Note: the PDK is modified. The flow below ran on IHP SG13G2 with a modified .lib file, in which the cells' delays, pin capacitances and power were randomly rescaled. The results are therefore not those of the original IHP SG13G2. The other PDK files (.lef, .gds, wire RC) are unchanged.

**config.mk**
```make
export PLATFORM = ihp-sg13g2
export DESIGN_NAME = n_way_arb_mux_flat
export DESIGN_NICKNAME = d
export VERILOG_FILES = /design/src/rtl/n_way_arb_mux_if.sv /design/src/rtl/n_way_arb_mux.sv /design/src/flat_wrapper.sv
export SDC_FILE = /design/constraint.sdc
export NUM_CORES = 1
export LEC_CHECK = 0
export BUFFER_PORTS_ARGS = -buffer_cell sg13g2_buf_4
export CAP_MARGIN = 15
export CORE_ASPECT_RATIO = 1.1
export CORE_MARGIN = 24
export CORE_UTILIZATION = 35
export CTS_CLUSTER_SIZE = 8
export DETAILED_ROUTE_END_ITERATION = 6
export HOLD_SLACK_MARGIN = 0.1
export LIB_FILES = /design/modified/sg13g2_stdcell_typ_1p20V_25C.lib
export PLACE_DENSITY = 0.55
export SYNTH_ARGS = -nofsm -noshare
export SYNTH_HDL_FRONTEND = slang
export SYNTH_SLANG_ARGS = --single-unit
```
**constraint.sdc**
```tcl
create_clock -name clk -period 2.45 [get_ports clk]
set_input_delay 0.1225 -clock clk [delete_from_list [all_inputs] [get_ports clk]]
set_output_delay 0.1225 -clock clk [all_outputs]
set_load 0.03 [all_outputs]
```
**src/rtl/n_way_arb_mux_if.sv**
```systemverilog
// Bundle of the N-channel producer handshakes and the single registered output stream.
// slave is the arbiter side; master is the producer/consumer environment side.
interface n_way_arb_mux_if #(
   parameter int WIDTH    = 16,
   parameter int CHANNELS = 8
);
   localparam int SELW = (CHANNELS > 1) ? $clog2(CHANNELS) : 1;

   logic [CHANNELS*WIDTH-1:0] in_data;
   logic [CHANNELS-1:0]       in_valid;
   logic [CHANNELS-1:0]       in_ready;
   logic                      mode;
   logic [SELW-1:0]           sel;
   logic [WIDTH-1:0]          out_data;
   logic [SELW-1:0]           out_chan;
   logic                      out_valid;
   logic                      out_ready;

   modport slave (
      input  in_data, in_valid, mode, sel, out_ready,
      output in_ready, out_data, out_chan, out_valid
   );

   modport master (
      output in_data, in_valid, mode, sel, out_ready,
      input  in_ready, out_data, out_chan, out_valid
   );
endinterface

```
**src/rtl/n_way_arb_mux.sv**
```systemverilog
// N-channel registered mux: direct select (mode 0) or round-robin (mode 1) grant,
// one output register stage sustaining one word per cycle.
module n_way_arb_mux #(
   parameter int WIDTH    = 16,
   parameter int CHANNELS = 8
) (
   input logic            clk,
   input logic            rst_n,
   n_way_arb_mux_if.slave bus
);
   localparam int SELW  = (CHANNELS > 1) ? $clog2(CHANNELS) : 1;
   // Channels padded to a power of two so any sel value indexes safely;
   // padding slots are never valid, which makes out-of-range sel a no-grant.
   localparam int SLOTS = 1 << SELW;

   logic [SLOTS-1:0] valid_ext;
   logic [WIDTH-1:0] data_arr [SLOTS];

   logic [WIDTH-1:0] out_data_reg;
   logic [SELW-1:0]  out_chan_reg;
   logic             out_valid_reg;
   logic [SELW-1:0]  ptr_reg;
   logic [SELW-1:0]  ptr_next;

   logic [SELW-1:0]  rr_gnt;
   logic             rr_found;
   logic [SELW-1:0]  gnt;
   logic             gnt_valid;
   logic             load_en;
   logic             take;

   generate
      for (genvar gi = 0; gi < SLOTS; gi++) begin : g_slot
         if (gi < CHANNELS) begin : g_real
            assign valid_ext[gi] = bus.in_valid[gi];
            assign data_arr[gi]  = bus.in_data[gi*WIDTH +: WIDTH];
         end else begin : g_pad
            assign valid_ext[gi] = 1'b0;
            assign data_arr[gi]  = '0;
         end
      end
   endgenerate

   // Circular search starting at ptr; first valid channel wins.
   always_comb begin
      int idx;
      rr_gnt   = '0;
      rr_found = 1'b0;
      for (int i = 0; i < CHANNELS; i++) begin
         idx = int'(ptr_reg) + i;
         if (idx >= CHANNELS) idx = idx - CHANNELS;
         if (!rr_found && valid_ext[SELW'(idx)]) begin
            rr_found = 1'b1;
            rr_gnt   = SELW'(idx);
         end
      end
   end

   always_comb begin
      gnt       = bus.mode ? rr_gnt : bus.sel;
      gnt_valid = bus.mode ? rr_found : valid_ext[bus.sel];
      ptr_next  = (gnt == SELW'(CHANNELS - 1)) ? '0 : gnt + SELW'(1);
   end

   assign load_en = !out_valid_reg || bus.out_ready;
   // Gated by rst_n so no producer sees an accept while reset is asserted.
   assign take    = rst_n && load_en && gnt_valid;

   generate
      for (genvar gi = 0; gi < CHANNELS; gi++) begin : g_ready
         assign bus.in_ready[gi] = take && (gnt == SELW'(gi));
      end
   endgenerate

   always_ff @(posedge clk or negedge rst_n) begin
      if (!rst_n) begin
         out_data_reg  <= '0;
         out_chan_reg  <= '0;
         out_valid_reg <= 1'b0;
         ptr_reg       <= '0;
      end else begin
         if (take) begin
            out_data_reg  <= data_arr[gnt];
            out_chan_reg  <= gnt;
            out_valid_reg <= 1'b1;
            if (bus.mode) ptr_reg <= ptr_next;
         end else if (out_valid_reg && bus.out_ready) begin
            out_valid_reg <= 1'b0;
         end
      end
   end

   assign bus.out_data  = out_data_reg;
   assign bus.out_chan  = out_chan_reg;
   assign bus.out_valid = out_valid_reg;
endmodule

```
**src/flat_wrapper.sv**
```systemverilog
// flat-port wrapper written by rule: the top's interface ports become plain ports
module n_way_arb_mux_flat 
#(
   parameter int WIDTH    = 16,
   parameter int CHANNELS = 8
)
  (clk, rst_n, bus_in_data, bus_in_valid, bus_mode, bus_sel, bus_out_ready, bus_in_ready, bus_out_data, bus_out_chan, bus_out_valid);
  n_way_arb_mux_if #(.WIDTH(WIDTH), .CHANNELS(CHANNELS)) bus_i ();
  input logic clk;
  input logic rst_n;
  input wire logic [$bits(bus_i.in_data)-1:0] bus_in_data;
  input wire logic [$bits(bus_i.in_valid)-1:0] bus_in_valid;
  input wire logic [$bits(bus_i.mode)-1:0] bus_mode;
  input wire logic [$bits(bus_i.sel)-1:0] bus_sel;
  input wire logic [$bits(bus_i.out_ready)-1:0] bus_out_ready;
  output wire logic [$bits(bus_i.in_ready)-1:0] bus_in_ready;
  output wire logic [$bits(bus_i.out_data)-1:0] bus_out_data;
  output wire logic [$bits(bus_i.out_chan)-1:0] bus_out_chan;
  output wire logic [$bits(bus_i.out_valid)-1:0] bus_out_valid;
  assign bus_i.in_data = bus_in_data;
  assign bus_i.in_valid = bus_in_valid;
  assign bus_i.mode = bus_mode;
  assign bus_i.sel = bus_sel;
  assign bus_i.out_ready = bus_out_ready;
  assign bus_in_ready = bus_i.in_ready;
  assign bus_out_data = bus_i.out_data;
  assign bus_out_chan = bus_i.out_chan;
  assign bus_out_valid = bus_i.out_valid;
  n_way_arb_mux #(.WIDTH(WIDTH), .CHANNELS(CHANNELS)) u_core (.clk(clk), .rst_n(rst_n), .bus(bus_i));
endmodule
```
**ihp-sg13g2_excerpts/config.mk**
```make
# Some lines of ihp-sg13g2/config.mk
# A value set with ?= is a default, which the design's own settings replace.
export DONT_USE_CELLS += \
sg13g2_lgcp_1 \
sg13g2_sighold \
sg13g2_slgcp_1 \
sg13g2_dfrbp_2
export CORE_MARGIN ?= 17.5
export PLACE_DENSITY ?= 0.65
export MIN_ROUTING_LAYER    ?= Metal2
export MAX_ROUTING_LAYER    ?= Metal5
```
**ihp-sg13g2_excerpts/tech.lef**
```lef
# Some lines of ihp-sg13g2/lef/sg13g2_tech.lef
LAYER Metal1
  TYPE ROUTING ;
  DIRECTION HORIZONTAL ;
  PITCH 0.42 ;
  WIDTH 0.16 ;
END Metal1
LAYER Metal2
  TYPE ROUTING ;
  DIRECTION VERTICAL ;
  PITCH 0.48 ;
  WIDTH 0.20 ;
END Metal2
LAYER Metal3
  TYPE ROUTING ;
  DIRECTION HORIZONTAL ;
  PITCH 0.42 ;
  WIDTH 0.20 ;
END Metal3
LAYER Metal4
  TYPE ROUTING ;
  DIRECTION VERTICAL ;
  PITCH 0.48 ;
  WIDTH 0.20 ;
END Metal4
LAYER Metal5
  TYPE ROUTING ;
  DIRECTION HORIZONTAL ;
  PITCH 0.42 ;
  WIDTH 0.20 ;
END Metal5
# Some lines of ihp-sg13g2/lef/sg13g2_stdcell.lef
SITE CoreSite
  CLASS CORE ;
  SIZE 0.48 BY 3.78 ;
END CoreSite
```
**ihp-sg13g2_excerpts/setRC.tcl**
```tcl
# Some lines of ihp-sg13g2/setRC.tcl
# kohm/um and pF/um, for estimates until the routed wires are extracted.
set_layer_rc -layer Metal2 -resistance 2.53519E-03 -capacitance 1.69121E-04
set_layer_rc -layer Metal3 -resistance 1.54329E-03 -capacitance 1.82832E-04
set_layer_rc -layer Metal4 -resistance 6.31424E-04 -capacitance 1.66454E-04
set_layer_rc -layer Metal5 -resistance 6.84051E-04 -capacitance 8.57431E-05
set_wire_rc -signal -resistance 2.07259E-03 -capacitance 1.73072E-04
set_wire_rc -clock -resistance 2.48603E-03 -capacitance 1.44812E-04
```
**ihp-sg13g2_excerpts/modified/cells.lib**
```liberty
/* modified .lib (not the original values) */
/* An excerpt, not the whole library; the values are the modified ones that the flow read. Cells:
   for some kinds of gate, the type with the most instances after synthesis of the first run. Some
   cells of the worst setup path after synthesis of the first run are included. Delay tables are
   given for some arcs of that path, cut to the rows and columns near its slews and loads. Where
   several tables fit an arc's edges, the slowest sets its delay; tables that set no delay on this
   path are left out. The other tables are samples, cut to their first index points. Everything else
   is left out. */
/* /design/modified/sg13g2_stdcell_typ_1p20V_25C.lib (modified) */
library (sg13g2_stdcell_typ_1p20V_25C) {
  delay_model : table_lookup;
  capacitive_load_unit (1,pf);
  leakage_power_unit : "1pW";
  time_unit : "1ns";
  voltage_unit : "1V";
  input_threshold_pct_fall : 50;
  input_threshold_pct_rise : 50;
  nom_voltage : 1.2;
  output_threshold_pct_fall : 50;
  output_threshold_pct_rise : 50;
  slew_lower_threshold_pct_fall : 20;
  slew_lower_threshold_pct_rise : 20;
  slew_upper_threshold_pct_fall : 80;
  slew_upper_threshold_pct_rise : 80;
  power_lut_template (POWER_7x7ds1) {
    variable_1 : input_transition_time;
    variable_2 : total_output_net_capacitance;
  }
  lu_table_template (TIMING_DELAY_7x7ds1) {
    variable_1 : input_net_transition;
    variable_2 : total_output_net_capacitance;
  }
  power_lut_template (passive_POWER_7x1ds1) {
    variable_1 : input_transition_time;
  }
  cell (sg13g2_a21oi_1) {
    area : 9.072;
    cell_leakage_power : 119.056;
    pin (Y) {
      direction : "output";
      function : "!((A1*A2)+B1)";
      max_capacitance : 0.3;
    }
    pin (A1) {
      direction : "input";
      capacitance : 0.00226044;
    }
    pin (A2) {
      direction : "input";
      capacitance : 0.00228712;
    }
    pin (B1) {
      direction : "input";
      capacitance : 0.00215872;
    }
  }
  cell (sg13g2_a221oi_1) {
    area : 14.5152;
    pin (Y) {
      direction : "output";
      function : "!((A1*A2)+(B1*B2)+C1)";
      max_capacitance : 0.3;
      timing () {
        related_pin : "B1";
        timing_sense : negative_unate;
        timing_type : combinational;
        when : "(A1 * !A2 * B2 * !C1)";
        cell_fall (TIMING_DELAY_7x7ds1) {
          index_1 ("0.0186, 0.0966");
          index_2 ("0.001, 0.0234");
          values ( \
            "0.0475266, 0.146165", \
            "0.0803246, 0.190182" \
          );
        }
      }
    }
    pin (A1) {
      direction : "input";
      capacitance : 0.00222491;
    }
    pin (A2) {
      direction : "input";
      capacitance : 0.00225185;
    }
    pin (B1) {
      direction : "input";
      capacitance : 0.0021934;
    }
    pin (B2) {
      direction : "input";
      capacitance : 0.00226544;
    }
    pin (C1) {
      direction : "input";
      capacitance : 0.00214193;
    }
  }
  cell (sg13g2_and2_1) {
    area : 9.072;
    cell_leakage_power : 163.756;
    pin (X) {
      direction : "output";
      function : "(A*B)";
      max_capacitance : 0.3;
      timing () {
        related_pin : "A";
        timing_sense : positive_unate;
        timing_type : combinational;
        cell_rise (TIMING_DELAY_7x7ds1) {
          index_1 ("0.0186, 0.0966");
          index_2 ("0.001, 0.0234, 0.039");
          values ( \
            "0.0662975, 0.135082, 0.178785", \
            "0.0984872, 0.168245, 0.211872" \
          );
        }
      }
    }
    pin (A) {
      direction : "input";
      capacitance : 0.00231373;
    }
    pin (B) {
      direction : "input";
      capacitance : 0.00230787;
    }
  }
  cell (sg13g2_buf_1) {
    area : 7.2576;
    cell_leakage_power : 198.571;
    pin (X) {
      direction : "output";
      function : "A";
      max_capacitance : 0.3;
    }
    pin (A) {
      direction : "input";
      capacitance : 0.00201442;
    }
  }
  cell (sg13g2_buf_16) {
    area : 45.36;
    pin (X) {
      direction : "output";
      function : "A";
      max_capacitance : 4.8;
      timing () {
        related_pin : "A";
        timing_sense : positive_unate;
        timing_type : combinational;
        cell_rise (TIMING_DELAY_7x7ds1) {
          index_1 ("0.0186, 0.0966");
          index_2 ("0.001, 0.3744, 0.624");
          values ( \
            "0.069962, 0.162428, 0.217504", \
            "0.117012, 0.21097, 0.26593" \
          );
        }
      }
    }
    pin (A) {
      direction : "input";
      capacitance : 0.0151744;
    }
  }
  cell (sg13g2_dfrbpq_1) {
    area : 48.9888;
    cell_leakage_power : 561.568;
    pin (Q) {
      direction : "output";
      function : "IQ";
      max_capacitance : 0.3;
      timing () {
        related_pin : "CLK";
        timing_sense : non_unate;
        timing_type : rising_edge;
        cell_rise (TIMING_DELAY_7x7ds1) {
          index_1 ("0.0186, 0.0966");
          index_2 ("0.001, 0.0234");
          values ( \
            "0.126613, 0.17946", \
            "0.157045, 0.210359" \
          );
        }
      }
    }
    pin (CLK) {
      direction : "input";
      capacitance : 0.00210496;
      internal_power () {
        rise_power (passive_POWER_7x1ds1) {
          index_1 ("0.0186, 0.0966, 0.174");
          values ( \
            "0.0122619, 0.0118332, 0.0118625" \
          );
        }
      }
    }
    pin (D) {
      direction : "input";
      capacitance : 0.00107891;
    }
    pin (RESET_B) {
      direction : "input";
      capacitance : 0.00386586;
    }
    ff (IQ,IQN) {
      clear : "RESET_B'";
      clocked_on : "CLK";
      next_state : "D";
    }
  }
  cell (sg13g2_inv_1) {
    area : 5.4432;
    cell_leakage_power : 120.966;
    pin (Y) {
      direction : "output";
      function : "!(A)";
      max_capacitance : 0.3;
      timing () {
        related_pin : "A";
        timing_sense : negative_unate;
        timing_type : combinational;
        cell_rise (TIMING_DELAY_7x7ds1) {
          index_1 ("0.0186, 0.0966, 0.174");
          index_2 ("0.001, 0.0234, 0.039");
          values ( \
            "0.0211816, 0.0874438, 0.131981", \
            "0.0410284, 0.1312, 0.177512", \
            "0.0509431, 0.165861, 0.217574" \
          );
        }
      }
    }
    pin (A) {
      direction : "input";
      capacitance : 0.00240866;
    }
  }
  cell (sg13g2_mux2_1) {
    area : 18.144;
    cell_leakage_power : 275.9;
    pin (X) {
      direction : "output";
      function : "(!S*A0)+(S*A1)";
      max_capacitance : 0.3;
      internal_power () {
        related_pin : "S";
        rise_power (POWER_7x7ds1) {
          index_1 ("0.0186, 0.0966, 0.174");
          index_2 ("0.001, 0.0234");
          values ( \
            "0.00916754, 0.00955194", \
            "0.00907528, 0.0094402", \
            "0.00904377, 0.00933718" \
          );
        }
      }
    }
    pin (A0) {
      direction : "input";
      capacitance : 0.00233566;
    }
    pin (A1) {
      direction : "input";
      capacitance : 0.00242307;
    }
    pin (S) {
      direction : "input";
      capacitance : 0.00424226;
    }
  }
  cell (sg13g2_mux2_2) {
    area : 19.9584;
    pin (X) {
      direction : "output";
      function : "(!S*A0)+(S*A1)";
      max_capacitance : 0.6;
      timing () {
        related_pin : "S";
        timing_sense : negative_unate;
        timing_type : combinational;
        when : "(A0 * !A1)";
        cell_fall (TIMING_DELAY_7x7ds1) {
          index_1 ("0.0186, 0.0966, 0.174");
          index_2 ("0.001, 0.0468");
          values ( \
            "0.147163, 0.21947", \
            "0.177852, 0.25039", \
            "0.197454, 0.269814" \
          );
        }
      }
    }
    pin (A0) {
      direction : "input";
      capacitance : 0.00232855;
    }
    pin (A1) {
      direction : "input";
      capacitance : 0.00241523;
    }
    pin (S) {
      direction : "input";
      capacitance : 0.00423543;
    }
  }
  cell (sg13g2_nand2_1) {
    area : 7.2576;
    cell_leakage_power : 79.6207;
    pin (Y) {
      direction : "output";
      function : "!(A*B)";
      max_capacitance : 0.3;
    }
    pin (A) {
      direction : "input";
      capacitance : 0.00297251;
    }
    pin (B) {
      direction : "input";
      capacitance : 0.00306746;
    }
  }
  cell (sg13g2_nand2_2) {
    area : 10.8864;
    pin (Y) {
      direction : "output";
      function : "!(A*B)";
      max_capacitance : 0.6;
      timing () {
        related_pin : "B";
        timing_sense : negative_unate;
        timing_type : combinational;
        cell_fall (TIMING_DELAY_7x7ds1) {
          index_1 ("0.0186, 0.0966, 0.174");
          index_2 ("0.001, 0.0468, 0.078");
          values ( \
            "0.031192, 0.123862, 0.1857", \
            "0.0533406, 0.158242, 0.220746", \
            "0.0657755, 0.187584, 0.252919" \
          );
        }
      }
    }
    pin (A) {
      direction : "input";
      capacitance : 0.00575937;
    }
    pin (B) {
      direction : "input";
      capacitance : 0.00588452;
    }
  }
  cell (sg13g2_nor2_1) {
    area : 7.2576;
    cell_leakage_power : 92.0451;
    pin (Y) {
      direction : "output";
      function : "!(A+B)";
      max_capacitance : 0.3;
      timing () {
        related_pin : "A";
        timing_sense : negative_unate;
        timing_type : combinational;
        cell_rise (TIMING_DELAY_7x7ds1) {
          index_1 ("0.0186, 0.0966");
          index_2 ("0.001, 0.0234, 0.039, 0.0648");
          values ( \
            "0.0457232, 0.18848, 0.286339, 0.447858", \
            "0.0715156, 0.222404, 0.320592, 0.482765" \
          );
        }
      }
    }
    pin (A) {
      direction : "input";
      capacitance : 0.00304068;
    }
    pin (B) {
      direction : "input";
      capacitance : 0.00291906;
    }
  }
  cell (sg13g2_o21ai_1) {
    area : 9.072;
    cell_leakage_power : 157.034;
    pin (Y) {
      direction : "output";
      function : "!((A1+A2)*B1)";
      max_capacitance : 0.3;
      timing () {
        related_pin : "A1";
        timing_sense : negative_unate;
        timing_type : combinational;
        cell_rise (TIMING_DELAY_7x7ds1) {
          index_1 ("0.0186, 0.0966, 0.174");
          index_2 ("0.001, 0.0234");
          values ( \
            "0.0528048, 0.176665", \
            "0.0753252, 0.202265", \
            "0.0899684, 0.224174" \
          );
        }
      }
      internal_power () {
        related_pin : "B1";
        rise_power (POWER_7x7ds1) {
          index_1 ("0.0186, 0.0966");
          index_2 ("0.001, 0.0234");
          values ( \
            "0.00138091, 0.00179967", \
            "0.00125586, 0.00160722" \
          );
        }
      }
    }
    pin (A1) {
      direction : "input";
      capacitance : 0.00279839;
    }
    pin (A2) {
      direction : "input";
      capacitance : 0.0027727;
    }
    pin (B1) {
      direction : "input";
      capacitance : 0.00266399;
    }
  }
  cell (sg13g2_or2_1) {
    area : 9.072;
    cell_leakage_power : 199.917;
    pin (X) {
      direction : "output";
      function : "(A+B)";
      max_capacitance : 0.3;
    }
    pin (A) {
      direction : "input";
      capacitance : 0.00251812;
    }
    pin (B) {
      direction : "input";
      capacitance : 0.00234306;
    }
  }
  cell (sg13g2_or3_1) {
    area : 12.7008;
    pin (X) {
      direction : "output";
      function : "(A+B+C)";
      max_capacitance : 0.3;
      timing () {
        related_pin : "A";
        timing_sense : positive_unate;
        timing_type : combinational;
        cell_fall (TIMING_DELAY_7x7ds1) {
          index_1 ("0.0186, 0.0966");
          index_2 ("0.001, 0.0234");
          values ( \
            "0.132965, 0.207909", \
            "0.159973, 0.235072" \
          );
        }
      }
    }
    pin (A) {
      direction : "input";
      capacitance : 0.00264611;
    }
    pin (B) {
      direction : "input";
      capacitance : 0.00257818;
    }
    pin (C) {
      direction : "input";
      capacitance : 0.00245114;
    }
  }
  cell (sg13g2_xnor2_1) {
    area : 14.5152;
    cell_leakage_power : 313.575;
    pin (Y) {
      direction : "output";
      function : "!(A^B)";
      max_capacitance : 0.3;
      timing () {
        related_pin : "A";
        timing_sense : non_unate;
        timing_type : combinational;
        cell_rise (TIMING_DELAY_7x7ds1) {
          index_1 ("0.0186, 0.0966, 0.174");
          index_2 ("0.001, 0.0234");
          values ( \
            "0.0582038, 0.199464", \
            "0.0876734, 0.233884", \
            "0.105981, 0.263613" \
          );
        }
      }
    }
    pin (A) {
      direction : "input";
      capacitance : 0.00416012;
    }
    pin (B) {
      direction : "input";
      capacitance : 0.00376535;
    }
  }
}
```
(results with the modified .lib)
### The excerpt's cells in the synthesized netlist of the first run

Instances and area
* mux2_1: count 131, area of all instances 2376.9 µm²
* o21ai_1: count 98, area of all instances 889.1 µm²
* nand2_1: count 89, area of all instances 645.9 µm²
* a21oi_1: count 41, area of all instances 372.0 µm²
* buf_1: count 32, area of all instances 232.2 µm²
* nor2_1: count 29, area of all instances 210.5 µm²
* a221oi_1: count 24, area of all instances 348.4 µm²
* dfrbpq_1: count 23, area of all instances 1126.7 µm²
* inv_1: count 23, area of all instances 125.2 µm²
* and2_1: count 7, area of all instances 63.5 µm²
* or2_1: count 3, area of all instances 27.2 µm²
* buf_16: count 2, area of all instances 90.7 µm²
* mux2_2: count 2, area of all instances 39.9 µm²
* xnor2_1: count 2, area of all instances 29.0 µm²
* or3_1: count 2, area of all instances 25.4 µm²
* nand2_2: count 2, area of all instances 21.8 µm²
* types not in the excerpt (18): count 286, area of all instances 3480.4 µm²
* all cells: count 796, area of all instances 10104.8 µm²

### Cell delays on the worst setup path before layout of the first run

Ideal clock, no wire load.

* kind: register to output
* launch clock arrival: 0.0000 ns

Arcs
* dfrbpq_1: arc CLK -> Q, transitions rise -> rise, input slew 0.0000 ns, fanout 1, output load 0.0154 pF, arc delay 0.1533 ns, output arrival 0.1533 ns
* buf_16: arc A -> X, transitions rise -> rise, input slew 0.0588 ns, fanout 10, output load 0.0502 pF, arc delay 0.1065 ns, output arrival 0.2598 ns
* mux2_2: arc S -> X, transitions rise -> fall, input slew 0.0352 ns, fanout 1, output load 0.0075 pF, arc delay 0.1640 ns, output arrival 0.4238 ns
* buf_8: arc A -> X, transitions fall -> fall, input slew 0.0401 ns, fanout 9, output load 0.0223 pF, arc delay 0.1010 ns, output arrival 0.5248 ns
* mux4_1: arc A3 -> X, transitions fall -> fall, input slew 0.0308 ns, fanout 1, output load 0.0075 pF, arc delay 0.1839 ns, output arrival 0.7087 ns
* buf_8: arc A -> X, transitions fall -> fall, input slew 0.0481 ns, fanout 6, output load 0.0162 pF, arc delay 0.1031 ns, output arrival 0.8118 ns
* or3_1: arc A -> X, transitions fall -> fall, input slew 0.0284 ns, fanout 1, output load 0.0041 pF, arc delay 0.1468 ns, output arrival 0.9586 ns
* a21oi_2: arc B1 -> Y, transitions fall -> rise, input slew 0.0378 ns, fanout 5, output load 0.0112 pF, arc delay 0.0805 ns, output arrival 1.0391 ns
* a221oi_1: arc B1 -> Y, transitions rise -> fall, input slew 0.0773 ns, fanout 1, output load 0.0025 pF, arc delay 0.0796 ns, output arrival 1.1187 ns
* or3_1: arc B -> X, transitions fall -> fall, input slew 0.0713 ns, fanout 3, output load 0.0088 pF, arc delay 0.1734 ns, output arrival 1.2921 ns
* a21oi_2: arc A2 -> Y, transitions fall -> rise, input slew 0.0517 ns, fanout 1, output load 0.0034 pF, arc delay 0.0728 ns, output arrival 1.3649 ns
* buf_4: arc A -> X, transitions rise -> rise, input slew 0.0483 ns, fanout 10, output load 0.0376 pF, arc delay 0.1460 ns, output arrival 1.5109 ns
* buf_8: arc A -> X, transitions rise -> rise, input slew 0.0685 ns, fanout 10, output load 0.0324 pF, arc delay 0.1156 ns, output arrival 1.6265 ns
* nand2_2: arc B -> Y, transitions rise -> fall, input slew 0.0396 ns, fanout 2, output load 0.0059 pF, arc delay 0.0474 ns, output arrival 1.6739 ns
* nor2_1: arc A -> Y, transitions fall -> rise, input slew 0.0495 ns, fanout 1, output load 0.0300 pF, arc delay 0.2434 ns, output arrival 1.9173 ns

* arrival: 1.9173 ns
* required time: 2.3275 ns
* setup slack: 0.4102 ns

(results with the modified .lib)
==> metrics.txt, run 1 <==
Die Ht=226 µm; Mapped Nets=between 900 and 1000; slowest CP cell=mux4_1; DR pass1 iterations=4; Filler Cell Count=1860; HP Start=bus_out_ready; Hold Path Class=in2reg; FF-to-FF path depth=15; root buffer cell=buf_8; Tmin final=2.30 ns; PnR worst setup slack=between 0.15 and 0.2 ns; routed wire length per instance=between 30 and 40 µm; Yosys cell types=34; CP top delay family=simple AND/OR/NAND/NOR gates; Final Setup Violations=0; crit path cell chain=buf_8 -> mux2_2 -> mux4_1 -> or3_1 -> a21oi_2 -> a221oi_1 -> buf_8 -> nor2b_2 -> or3_2 -> nand2_2 -> nor2_1 -> buf_8; crit path max fanout=8; Fin. Hold Viols=0; vias=6577; maximum clock insertion buffer count=2; P_int=around 3.2 mW; final global-route overflow total=0; grt Metal2 use=0.216; worst-margin pin slew=between 0.3 and 0.4 ns; Max Freq=around 440 MHz; worst clock skew=around 0.0074 ns; commonest non-fill, non-tap cell in the layout=buf_4; Switching Share=0.420; hold path depth=3; crit path DAT=2.18 ns; register bit total from synthesis=23; num ports=about 170; largest net degree at the start of global routing=9; combinational power share=0.797; status=finished, final reports clean; CTS H-tree depth=2; MaxCap Viol Count=0; post-placement cell area=12400 µm²; CP bufs+invs=3; overall routed net length=between 30000 and 40000 µm; die width=roughly 210 µm; tap cells=0; first-pass GRT wire length=between 40000 and 50000 µm; Layout Area Growth over Synthesis=24.9%; max-fanout violation count=0; n_diodes=0; share of the clock period used by the worst path=0.938; syn_area_per_cell=approximately 13 µm²; Post-Syn Instances=796; Critical Path RT=2.33 ns; worst reg2reg setup slack=0.18 ns; core area=28100 µm²; crit path kind=reg2out; Hold Crit Endpoint=u_core.bus.out_valid; Crit path largest cell delay=roughly 0.25 ns; most frequent cells in the layout=buf_4, mux2_1, buf_1, o21ai_1, nand2_1; NumNets Final=approximately 1200; Largest register FFs=16; Clock Latency Late Sink=around 0.19 ns; Routed Metal2 length=roughly 17000 µm; CP most frequent cell=buf_8; Metal4 wire length=986 µm; Setup Slack @ Placement=between 0.09 and 0.1 ns; CTS tree=built; PortBufs=170; CTS sink cnt=23; Metal4 Usage GRT=0.00193; Synth area leaders=mux2_1, dfrbpq_1, o21ai_1, nand2_1, buf_8; CP Capture Type=output pin; Switch Pwr=approximately 2.3 mW; initial antenna violation count=0; final core occ=0.449; worst vdd ir=roughly 5.6 mV; Die Area=47500 µm²; DRC=0; post-layout instance area=around 13000 µm²; Metal3 wire len=14900 µm; DP HPWL=~28000 µm; non-filler instance count after layout=roughly 1000; via density per instance=6.48; Core Rows=between 40 and 50; Total GRT Usage=0.0892; Metal3 GRT Util=0.146; CP Launch Type=flop; Static Leak=~1100 nW; CTS Buf Count=5; register area share after synthesis=0.112; worst hold slack=slightly below 0.2 ns; Starting Density=0.359; largest area contributor in the netlist=mux2_1; Flop pwr share=0.158; post-synth top area share=0.235; PD cells=432 nW/µm²; antenna viol nets, final=0; count of pins over their slew limit=0; share of cells above drive strength 1=0.216; Placed Cells=1000; Reg-to-Reg End=u_core.bus.out_data[8]; vias in the first global route=6857; R2R Path Start=u_core.ptr_reg[0]; Clock transition at path regs=about 0.04 ns; Worst slew margin=0.851; Synth warnings=1; grt peak-use layer=Metal2; Placer Congestion=0.537; DRT iter0 DRCs=between 300 and 400; cell area after synthesis=10100 µm²; clock power share=0.045
kinds of logic (layout without fill, tap and decap cells):
logic type	count (synthesis)	after routing	synth area share
buffers and inverters	114	333	0.136
xor gates and xnor gates	3	3	0.00431
and+or+nand+nor	292	292	0.247
AOI/OAI and AO/OA	222	222	0.227
muxes	142	142	0.273
DFF	23	23	0.112
timing repair:
item / 4_1_cts / 5_1_grt
hold buffers: 0 / 0
resized for setup: 0 / 16
pin swaps: 0 / 3
setup buffers: 2 / 7
setup endpoints to repair: 1 / 19
worst max path at each step:
| stage | from | endpoint | slack [ns] | cells past startpoint |
|---|---|---|---|---|
| finish | u_core.ptr_reg[0] | bus_in_ready[3] | 0.15 | 12 |
| floorplan | u_core.ptr_reg[0] | bus_in_ready[6] | 0.41 | 14 |
| global route | u_core.ptr_reg[0] | bus_in_ready[3] | -0.009 | 12 |
| global placement | u_core.ptr_reg[0] | u_core.bus.out_data[10] | 0.12 | 14 |
| CTS | u_core.ptr_reg[0] | bus_in_ready[7] | 0.004 | 13 |
| detailed placement | u_core.ptr_reg[0] | u_core.bus.out_data[10] | 0.1 | 15 |
routing by layer:
layer   part of all wire  vias to the layer above
Metal1                 -                     3351
Metal2              0.52                     3095
Metal3              0.45                      131
Metal4             0.030                        0
Metal5                 0                        -
cell usage after synthesis:
cell type and number:
a21oi_1 41, a22oi_1 37, and2_1 7, nor3_2 1, a21oi_2 3, buf_8 21
inv_1 23, buf_16 2, nor2b_1 13, mux4_1 9, o21ai_1 98, xnor2_1 2
or3_1 2, nand2b_1 47, xor2_1 1, a21o_1 19, nor3_1 25, a221oi_1 24
mux2_1 131, buf_2 16, nor2_1 29, nand2_2 2, buf_4 20, nor2b_2 1
or3_2 1, dfrbpq_1 23, nor4_1 1, mux2_2 2, nand2_1 89, nand4_1 18
nand3_1 52, nand3b_1 1, or2_1 3, buf_1 32
layout make-up:
cell class	count	area, µm²	area share
multi-input cells	659	7620	0.604
repair buffers	304	3630	0.287
flip-flops and latches	23	1130	0.0892
clock buffers	6	127	0.0101
inverters	23	125	0.00992
power groups by stage:
| stage | combinational [mW] | sequential, mW | clock [mW] |
|---|---|---|---|
| final | 4.35 | 0.862 | 0.248 |
| after global routing | 4.72 | 0.876 | 0.264 |
| after CTS | 4.27 | 0.866 | 0.251 |
| after detailed placement | 4.25 | 0.871 | 0 |
| after global placement | 4.25 | 0.876 | 0 |
| after floorplan | 3.36 | 0.947 | 0 |
stage by stage:
stage                     total power [mW]  setup TNS, ns
after floorplan                       4.30              0
after global placement                5.12              0
after detailed placement              5.12              0
after CTS                             5.38              0
after global routing                  5.86       -0.00927
final                                 5.46              0
worst register-to-register path: cells and delay by family, from the launching register on:
family,cells,stage delay [ns]
DFF,1,0.16
muxes,3,0.63
and+or+nand+nor,3,0.25
buffers and inverters,5,0.73
AOI/OAI and AO/OA,4,0.40
No activity file was read; power rests on OpenSTA's default activity.
==> inputs of run 2 (changes only) <==
--- a/config.mk
+++ b/config.mk
@@ -7,6 +7,8 @@
 export LEC_CHECK = 0
 export BUFFER_PORTS_ARGS = -buffer_cell sg13g2_buf_4
 export CAP_MARGIN = 15
+export CELL_PAD_IN_SITES_DETAIL_PLACEMENT = 0
+export CELL_PAD_IN_SITES_GLOBAL_PLACEMENT = 1
 export CORE_ASPECT_RATIO = 1.1
 export CORE_MARGIN = 24
 export CORE_UTILIZATION = 35
@@ -14,7 +16,7 @@
 export DETAILED_ROUTE_END_ITERATION = 6
 export HOLD_SLACK_MARGIN = 0.1
 export LIB_FILES = /design/modified/sg13g2_stdcell_typ_1p20V_25C.lib
-export PLACE_DENSITY = 0.55
+export PLACE_DENSITY = 0.71
 export SYNTH_ARGS = -nofsm -noshare
 export SYNTH_HDL_FRONTEND = slang
 export SYNTH_SLANG_ARGS = --single-unit
(results with the modified .lib)
==> run 2 against run 1 <==
  * Sequential power grew 0.9%
  * Power rose by 0.34%
  * Register-to-register slack is essentially flat
  * First-iteration DRC count up 13%
  * Largest power group unchanged
  * Sequential share of layout area about the same
  * Die area did not move
  * Clock power barely moved
  * Non-clock buffer count shrank 2
==> metrics.txt, run 2 (same netlist as run 1, synthesis figures left out) <==
MaxCap Viol Count=0; post-layout instance area=roughly 13000 µm²; DRC=0; CP Capture Type=output pin; routed wire length per instance=~33 µm; Die Area=~48000 µm²; crit path DAT=~2.2 ns; largest net degree at the start of global routing=9; PD cells=around 430 nW/µm²; Clock transition at path regs=approximately 0.040 ns; antenna viol nets, final=0; Fin. Hold Viols=0; most frequent cells in the layout=buf_4, mux2_1, buf_1, o21ai_1, nand2_1; post-placement cell area=between 10000 and 15000 µm²; n_diodes=0; worst vdd ir=approximately 11 mV; CP top delay family=simple AND/OR/NAND/NOR gates; Final Setup Violations=0; crit path cell chain=buf_4 -> mux4_1 -> mux2_1 -> nand2b_1 -> o21ai_1 -> a221oi_1 -> buf_8 -> nor2b_2 -> nor3_2 -> nand2_2 -> nor2_1 -> buf_4; share of the clock period used by the worst path=0.932; CTS tree=built; FF-to-FF path depth=15; crit path max fanout=8; core area=approximately 28000 µm²; CP Launch Type=flop; Max Freq=between 400 and 500 MHz; Static Leak=approximately 1100 nW; CTS Hold Bufs=0; share of cells above drive strength 1=0.214; Core Rows=46; root buffer cell=buf_8; Hold Path Class=in2reg; die width=roughly 210 µm; final core occ=0.449; tap cells=0; NumNets Final=about 1200; Starting Density=0.359; worst clock skew=roughly 0.0067 ns; Clock Latency Late Sink=between 0.15 and 0.2 ns; Largest register FFs=16; PortBufs=170; final global-route overflow total=0; Routed Metal2 length=between 15000 and 20000 µm; Worst slew margin=0.867; first-pass GRT wire length=48800 µm; commonest non-fill, non-tap cell in the layout=buf_4; CP bufs+invs=3; vias=~6600; Tmin final=~2.3 ns; DP HPWL=between 20000 and 30000 µm; hold path depth=3; crit path kind=reg2out; Total GRT Usage=0.0893; Top Metal Used=Metal4; overall routed net length=between 30000 and 40000 µm; Metal4 wire length=1130 µm; CTS sink cnt=23; Critical Path RT=approximately 2.3 ns; worst setup path end=bus_in_ready[6]; Placer Congestion=about 0.55; via density per instance=around 6.5; CTS H-tree depth=2; CP Depth=12; CTS Buf Count=5; DRT iter0 DRCs=slightly below 400; vias in the first global route=6692; R2R Path Start=u_core.ptr_reg[0]; maximum clock insertion buffer count=2; Die Ht=226 µm; worst-margin pin slew=0.333 ns; Reg-to-Reg End=u_core.bus.out_data[8]; Crit path largest cell delay=around 0.26 ns; Layout Area Growth over Synthesis=25.0%; worst reg2reg setup slack=approximately 0.18 ns; status=finished, final reports clean; count of pins over their slew limit=0; critical path launch point=u_core.ptr_reg[0]; num ports=171; initial antenna violation count=0; slowest CP cell=mux4_1; max-fanout violation count=0; DR pass1 iterations=5; Metal3 wire len=around 15000 µm; CP most frequent cell=buf_4
-- run 2: changes by cell type in the layout (fill, tap and decap cells not counted), sizes merged --
| cell | before | now |
|---|---|---|
| buf | 310 | 308 |
-- run 2: per-stage QoR --
stage / hold WS, ns / setup WS (ns) / total power, mW / setup TNS, ns / cells
after floorplan: 0.201 / 0.410 / 4.30 / 0 / 796
after global placement: 0.238 / 0.183 / 5.14 / 0 / 1002
after detailed placement: 0.250 / 0.157 / 5.14 / 0 / 1002
after CTS: 0.195 / 0.0312 / 5.41 / 0 / 1008
after global routing: 0.207 / -0.00578 / 5.86 / -0.00751 / 1013
final: 0.205 / 0.167 / 5.48 / 0 / 1013
-- run 2: worst register-to-register path: cells and delay by family (launching register included) --
family / cells / stage delay, ns
compound gates: 5 / 0.44
simple gates: 3 / 0.37
flops: 1 / 0.22
mux: 2 / 0.52
buf+inv: 5 / 0.64
-- run 2: final cells by class --
type                    count  area (µm²)
fillers                  1819       15500
repair buffers            302        3640
multi-input cells         659        7620
inverters                  23         125
flip-flops and latches     23        1130
clock buffers               6         127
-- run 2: layer usage --
| layer | track usage | up-vias |
|---|---|---|
| Metal5 | 0 | - |
| Metal2 | 0.224 | 3076 |
| Metal3 | 0.142 | 179 |
| Metal4 | 0 | 0 |
| Metal1 | - | 3340 |
-- run 2: timing repair --
action / CTS / global route
pin swaps: 0 / 1
gates resized for setup: 2 / 11
endpoints found under the setup margin: 2 / 16
setup buffers: 0 / 5
-- run 2: worst min-delay path by stage --
stage                     slack [ns]                    from                      to
final                           0.20           bus_out_ready    u_core.bus.out_valid
after global placement          0.24  u_core.bus.out_chan[2]  u_core.bus.out_chan[2]
after floorplan                 0.20                   rst_n  u_core.bus.out_chan[0]
after global routing            0.21           bus_out_ready    u_core.bus.out_valid
after detailed placement        0.25  u_core.bus.out_chan[2]  u_core.bus.out_chan[2]
after CTS                       0.20           bus_out_ready    u_core.bus.out_valid
-- run 2: report_power, final --
group | switching [mW] | total (mW) | internal [mW]
clock | 0.100 | 0.246 | 0.145
sequential | 0.0746 | 0.870 | 0.796
combinational | 2.13 | 4.36 | 2.23
